--- config.mk ---
export PLATFORM = asap7
export DESIGN_NAME = sorted_chunk_serializer
export DESIGN_NICKNAME = d
export VERILOG_FILES = /design/src/rtl/sorted_chunk_serializer.sv
export SDC_FILE = /design/constraint.sdc
export NUM_CORES = 2
export LEC_CHECK = 0
export BUFFER_PORTS_ARGS = -buffer_cell BUFx2_ASAP7_75t_R
export CORE_MARGIN = 1
export CORE_UTILIZATION = 31
export CORNER = BC
export DETAILED_ROUTE_END_ITERATION = 10
export GPL_TIMING_DRIVEN = 0
export PLACE_DENSITY_LB_ADDON = 0.15
export RECOVER_POWER = 50
export REMOVE_ABC_BUFFERS = 1
export SYNTH_ARGS = -nofsm -noshare
export SYNTH_HDL_FRONTEND = slang
export SYNTH_SLANG_ARGS = --single-unit
--- constraint.sdc ---
# times in ps, capacitances in fF
create_clock -name CLK -period 700 [get_ports CLK]
set_input_delay 35 -clock CLK [delete_from_list [all_inputs] [get_ports CLK]]
set_output_delay 35 -clock CLK [all_outputs]
set_load 2 [all_outputs]
--- src/rtl/sorted_chunk_serializer.sv ---
// sorted_chunk_serializer
//
// Buffers the sorted wide chunks that the mergesort network produces in a small chunk FIFO.
// Each chunk is replayed as a stream of single records, smallest key first, over a
// valid/ready handshake. The network cannot be stalled. Upstream throttling therefore relies
// on the exported free-entry count, and any chunk that arrives while the FIFO is full is
// dropped and flagged.
//
// Ports:
//   CLK      clock, all state on rising edge
//   RST      asynchronous active-high reset
//   DIN      sorted chunk, record r at bits [DATW*(r+1)-1:DATW*r], r=0 smallest
//   DINEN    DIN valid this cycle (single-cycle pulse per chunk, no backpressure)
//   DOT      current output record
//   DOTEN    DOT valid
//   DOTLAST  DOT is the last record of its chunk
//   RDY      downstream accepts DOT this cycle
//   FREE     number of empty FIFO entries
//   OVF      sticky: at least one chunk dropped since reset

module sorted_chunk_serializer #(
  parameter int unsigned P_LOG = 4,
  parameter int unsigned DATW  = 64,
  parameter int unsigned KEYW  = 32,
  parameter int unsigned DEPTH = 4,
  parameter int unsigned CNTW  = 3
) (
  input  logic                     CLK,
  input  logic                     RST,
  input  logic [(DATW<<P_LOG)-1:0] DIN,
  input  logic                     DINEN,
  output logic [DATW-1:0]          DOT,
  output logic                     DOTEN,
  output logic                     DOTLAST,
  input  logic                     RDY,
  output logic [CNTW-1:0]          FREE,
  output logic                     OVF
);

  localparam int unsigned CHUNKW = DATW << P_LOG;
  localparam int unsigned PTRW   = (DEPTH > 1) ? $clog2(DEPTH) : 1;

  logic [CHUNKW-1:0] mem_q [DEPTH];
  logic [PTRW-1:0]   wr_ptr_q, rd_ptr_q;
  logic [CNTW-1:0]   count_q;
  logic [P_LOG-1:0]  idx_q;
  logic              ovf_q;

  logic              full, last, xfer, pop, accept;
  logic [CHUNKW-1:0] head;

  assign full   = (count_q == CNTW'(DEPTH));
  assign last   = (idx_q == '1);
  assign DOTEN  = (count_q != '0);
  assign xfer   = DOTEN & RDY;
  assign pop    = xfer & last;
  // A full FIFO still takes a chunk when its head leaves on the same edge.
  assign accept = DINEN & (~full | pop);

  assign DOTLAST = DOTEN & last;
  assign FREE    = CNTW'(DEPTH) - count_q;
  assign OVF     = ovf_q;

  // Output record is a plain mux of the registered head entry; no extra pipeline stage.
  always_comb begin
    head = mem_q[rd_ptr_q];
    DOT  = head[DATW*idx_q +: DATW];
  end

  // The key field is carried through untouched; nothing in this block compares it.
  logic [KEYW-1:0] key_unused;
  assign key_unused = DOT[KEYW-1:0];

  // Storage is deliberately left out of reset.
  always_ff @(posedge CLK) begin
    if (accept) begin
      mem_q[wr_ptr_q] <= DIN;
    end
  end

  always_ff @(posedge CLK or posedge RST) begin
    if (RST) begin
      wr_ptr_q <= '0;
      rd_ptr_q <= '0;
      count_q  <= '0;
      idx_q    <= '0;
      ovf_q    <= 1'b0;
    end else begin
      if (accept) begin
        wr_ptr_q <= wr_ptr_q + PTRW'(1);
      end
      if (pop) begin
        rd_ptr_q <= rd_ptr_q + PTRW'(1);
      end
      // idx wraps to zero naturally on the last record of a chunk.
      if (xfer) begin
        idx_q <= idx_q + P_LOG'(1);
      end
      if (accept && !pop) begin
        count_q <= count_q + CNTW'(1);
      end else if (pop && !accept) begin
        count_q <= count_q - CNTW'(1);
      end
      if (DINEN && !accept) begin
        ovf_q <= 1'b1;
      end
    end
  end

endmodule

==> impl_results.md <==
- Outcome: finished with violations
- Failing checks: hold timing, slew limit, setup timing
- Die Height: 95.8 um
- Seq/Total Area, Yosys: a little over two fifths
- Final Hold Slack: -49.1 ps
- Initial drt markers: 4272
- Initial cell density of the core: a little under a third
- Port-buffer cells: 1097
- Crit Path Class: reg -> reg
- Minimum clock period: between 700 and 800 ps
- Nets: 33000
- FF-to-FF setup slack: -27 ps
- All-Layer GR Usage: just over 10%
- Area delta synth->final: 37.2%
- Critical path endpoint: mem_q[0][793]
- Crit. End Element: register
- LEAKAGE: around 2300 nW
- Core area: slightly below 9000 sq um
- Vias: ~230k
- Die width: between 90 and 100 um
- Share of layout cells above drive strength 1: between 40% and 50%
- Final instance area: ~3700 sq um
- Ant diodes: 0
- Setup WS pre-CTS: -191 ps
- Synth Register Bits: between 4000 and 5000
- First-pass GRT wire length: 116000 um
- Slew headroom: -10.3%
- Final setup fails: 35
- Final hold vios: 143
- GR peak layer: M2
- Vias in the first global route: approximately 180k
- Dpl cell area: 2830 sq um
- CP max FO: 61
- M2 Usage GRT: 23.8%
- Synth Instances: roughly 21000
- Largest net degree at the start of global routing: between 60 and 70
- Antenna viol nets, final: 0
- Reg2Reg Depth: 20
- Slew Viols, Final: 26
- Critical R2R Capture: mem_q[0][793]
- Peak supply drop: around 5.7 mV
- Vias per inst: about 7.0
- TritonCTS clock tree: built
- DP Wirelength: 53000 um
- Worst Skew: 12.0 ps
- Yosys warning count: 1
- Main synth FF type: DFFHQNx1
- Final worst setup slack: -27.0 ps
- Synth area leader: DFFHQNx1
- Clock root buffer master: BUFx24
- Crit share post-route: 104%
- H-Tree Depth: 4
- GR Layer Usage M4: under 10%
- Mapped Area: approximately 2700 sq um
- Routed WL per cell: roughly 2.7 um
- Max clock buf depth: 4
- Row count: between 300 and 400
- Pwr/cell area: approximately 16000 nW/um^2
- Post-synth ARST share: 0.292%
- Clk pin slew, worst setup/hold paths: 18 ps
- Gpl congestion: ~0.54
- Startpoint Class: register
- Worst slew pin tran: around 350 ps
- Final wirelength: between 80000 and 90000 um
- DRC Markers: 0
- Num CTS Buffers: between 200 and 250
- Main area contributors after synthesis: DFFHQNx1, AO21x1, NOR2x1
- Latest clock arrival within the worst-skew pair: ~120 ps
- Sink Count: just over 4000
- Top cell type's share of synthesized area: 43.8%
- CP startpoint: idx_q[1]
- Post-Syn Area per Cell: ~0.13 sq um
- Die ar.: 9170 sq um
- Total of max-cap violations: 0
- GR Overflow Total: 0
- RSZ-0062 raised after global routing: true
- Min-Delay Path Class: in -> reg
- Worst Path Required: roughly 810 ps
- Critical path arrival: between 800 and 900 ps
- FMAX: approximately 1400 MHz
- Synth cell types: 41
- M3 Use GR: 20.2%
- # fillers: between 40000 and 50000
- Worst r2r src: idx_q[1]
- Ports: ~1100
- Drt pass-1 iters: 4
==> stage by stage <==
stage	total power [mW]	utilization [%]	cells	setup TNS (ps)	hold WS [ps]
4_1_cts	58.3	37.6	27600	0	-119
5_1_grt	62.9	42.6	33300	-615	-66.2
2_1_floorplan	42.9	-	19600	-	35.8
6_report	60.9	42.6	33300	-274	-49.1
3_3_place_gp	36.0	30.5	21900	-	37.1
3_5_place_dp	48.0	32.2	22500	-116008	37.7
==> layout make-up <==
cell class	instances	area [sq um]	share of cell area, %
flip-flops and latches	4108	1200	32.1
inverters	1587	70.0	1.87
repair inverters	1	0.117	0.00312
clock inverters	66	9.05	0.242
well taps	1217	35.5	0.949
clock buffers	346	121	3.22
multi-input cells	13900	1290	34.6
tie cells	12	0.525	0.0140
repair buffers	12100	1010	27.0
==> routing by layer <==
| metal | wire length (um) | up-vias |
|---|---|---|
| M1 | - | 92100 |
| M2 | 36900 | 129000 |
| M3 | 43500 | 10300 |
| M4 | 6300 | 1183 |
| M5 | 1800 | 0 |
| M6 | 0 | 0 |
| M7 | 0 | - |
==> power breakdown <==
group / switching (mW) / total [mW] / internal (mW) / leakage, nW
logic: 13.8 / 31.4 / 17.7 / 1580
registers: 3.34 / 20.7 / 17.4 / 639
clock network: 3.49 / 8.71 / 5.22 / 129
==> flip-flops by register name, summed over array words and instances (netlist names) <==
signal    flops
rd_ptr_q      2
idx_q         4
wr_ptr_q      2
OVF           1
mem_q      4096
count_q       3
==> worst max-delay path, stage by stage, from the launching register on <==
cell and delay [ps]:
DFFASRHQNx1 46, BUFx12 22, BUFx12f 17, BUFx12f 13
NOR2x2 17, BUFx6f 17, BUFx16f 17, AND4x2 30
OA21x2 23, BUFx3 16, BUFx6f 12, AND3x4 26
BUFx3 19, BUFx16f 17, BUFx16f 34, BUFx16f 42
BUFx16f 19, BUFx16f 45, NOR2x1 14, AO21x1 14
BUFx2 13
==> placed cells by master, fill, tap and decap left out, drive strengths merged, types with 10 or more instances in the layout <==
master,count
AND2,669
AND3,207
AO21,4759
AO22,31
AO221,17
AO222,36
AO32,68
AOI211,35
AOI22,126
BUF,12500
DFFASRHQN,12
DFFHQN,4096
INV,1645
NAND2,1493
NOR2,4016
OA21,285
OA211,1508
OA33,28
OAI21,44
OR2,33
OR3,339
OR4,129
OR5,52
TIEHI,12
XNOR2,10
==> Yosys cell counts (36+ instances only) <==
| cell | count |
|---|---|
| AO222x2 | 36 |
| BUFx2 | 1052 |
| NOR2x1 | 4014 |
| NAND2x1 | 1493 |
| DFFHQNx1 | 4096 |
| BUFx6f | 230 |
| AO32x1 | 68 |
| INVx1 | 1587 |
| OA211x2 | 1508 |
| BUFx12f | 93 |
| OA21x2 | 285 |
| BUFx3 | 341 |
| AND3x1 | 202 |
| AO21x1 | 4759 |
| AND2x2 | 667 |
| OAI21x1 | 44 |
| OR5x1 | 52 |
| OR3x1 | 339 |
| OR4x1 | 129 |
| AOI22x1 | 126 |
==> timing repair <==
action                                  in CTS  in global routing
gates cloned                                32                 83
resized for setup                           52                 67
endpoints found under the setup margin    2073               1098
endpoints found under the hold margin     4120               2754
hold buffers                              4600               5562
pin swaps                                   26                 57
setup buffers                               77                136
==> how the worst min path moves through the flow <==
stage | from | endpoint | slack (ps) | cells past startpoint
floorplan | OVF | OVF | 36 | 1
global placement | OVF | OVF | 37 | 1
detailed placement | OVF | OVF | 38 | 1
CTS | DIN[210] | mem_q[0][210] | -119 | 2
global route | DIN[463] | mem_q[1][463] | -66 | 4
finish | DIN[277] | mem_q[2][277] | -49 | 4
==> cells by family (layout without fill, tap and decap cells) <==
family,count (synthesis),count (layout),share of synthesized area (%)
AO/OA/AOI/OAI,6953,6953,24.9
AND/OR/NAND/NOR,6935,6942,22.4
flip-flops,4108,4108,44.0
buffers and inverters,3322,14100,8.66
XOR/XNOR,13,13,0.0765
other,1,12,0.00160
(Power assumes the default switching activity.)
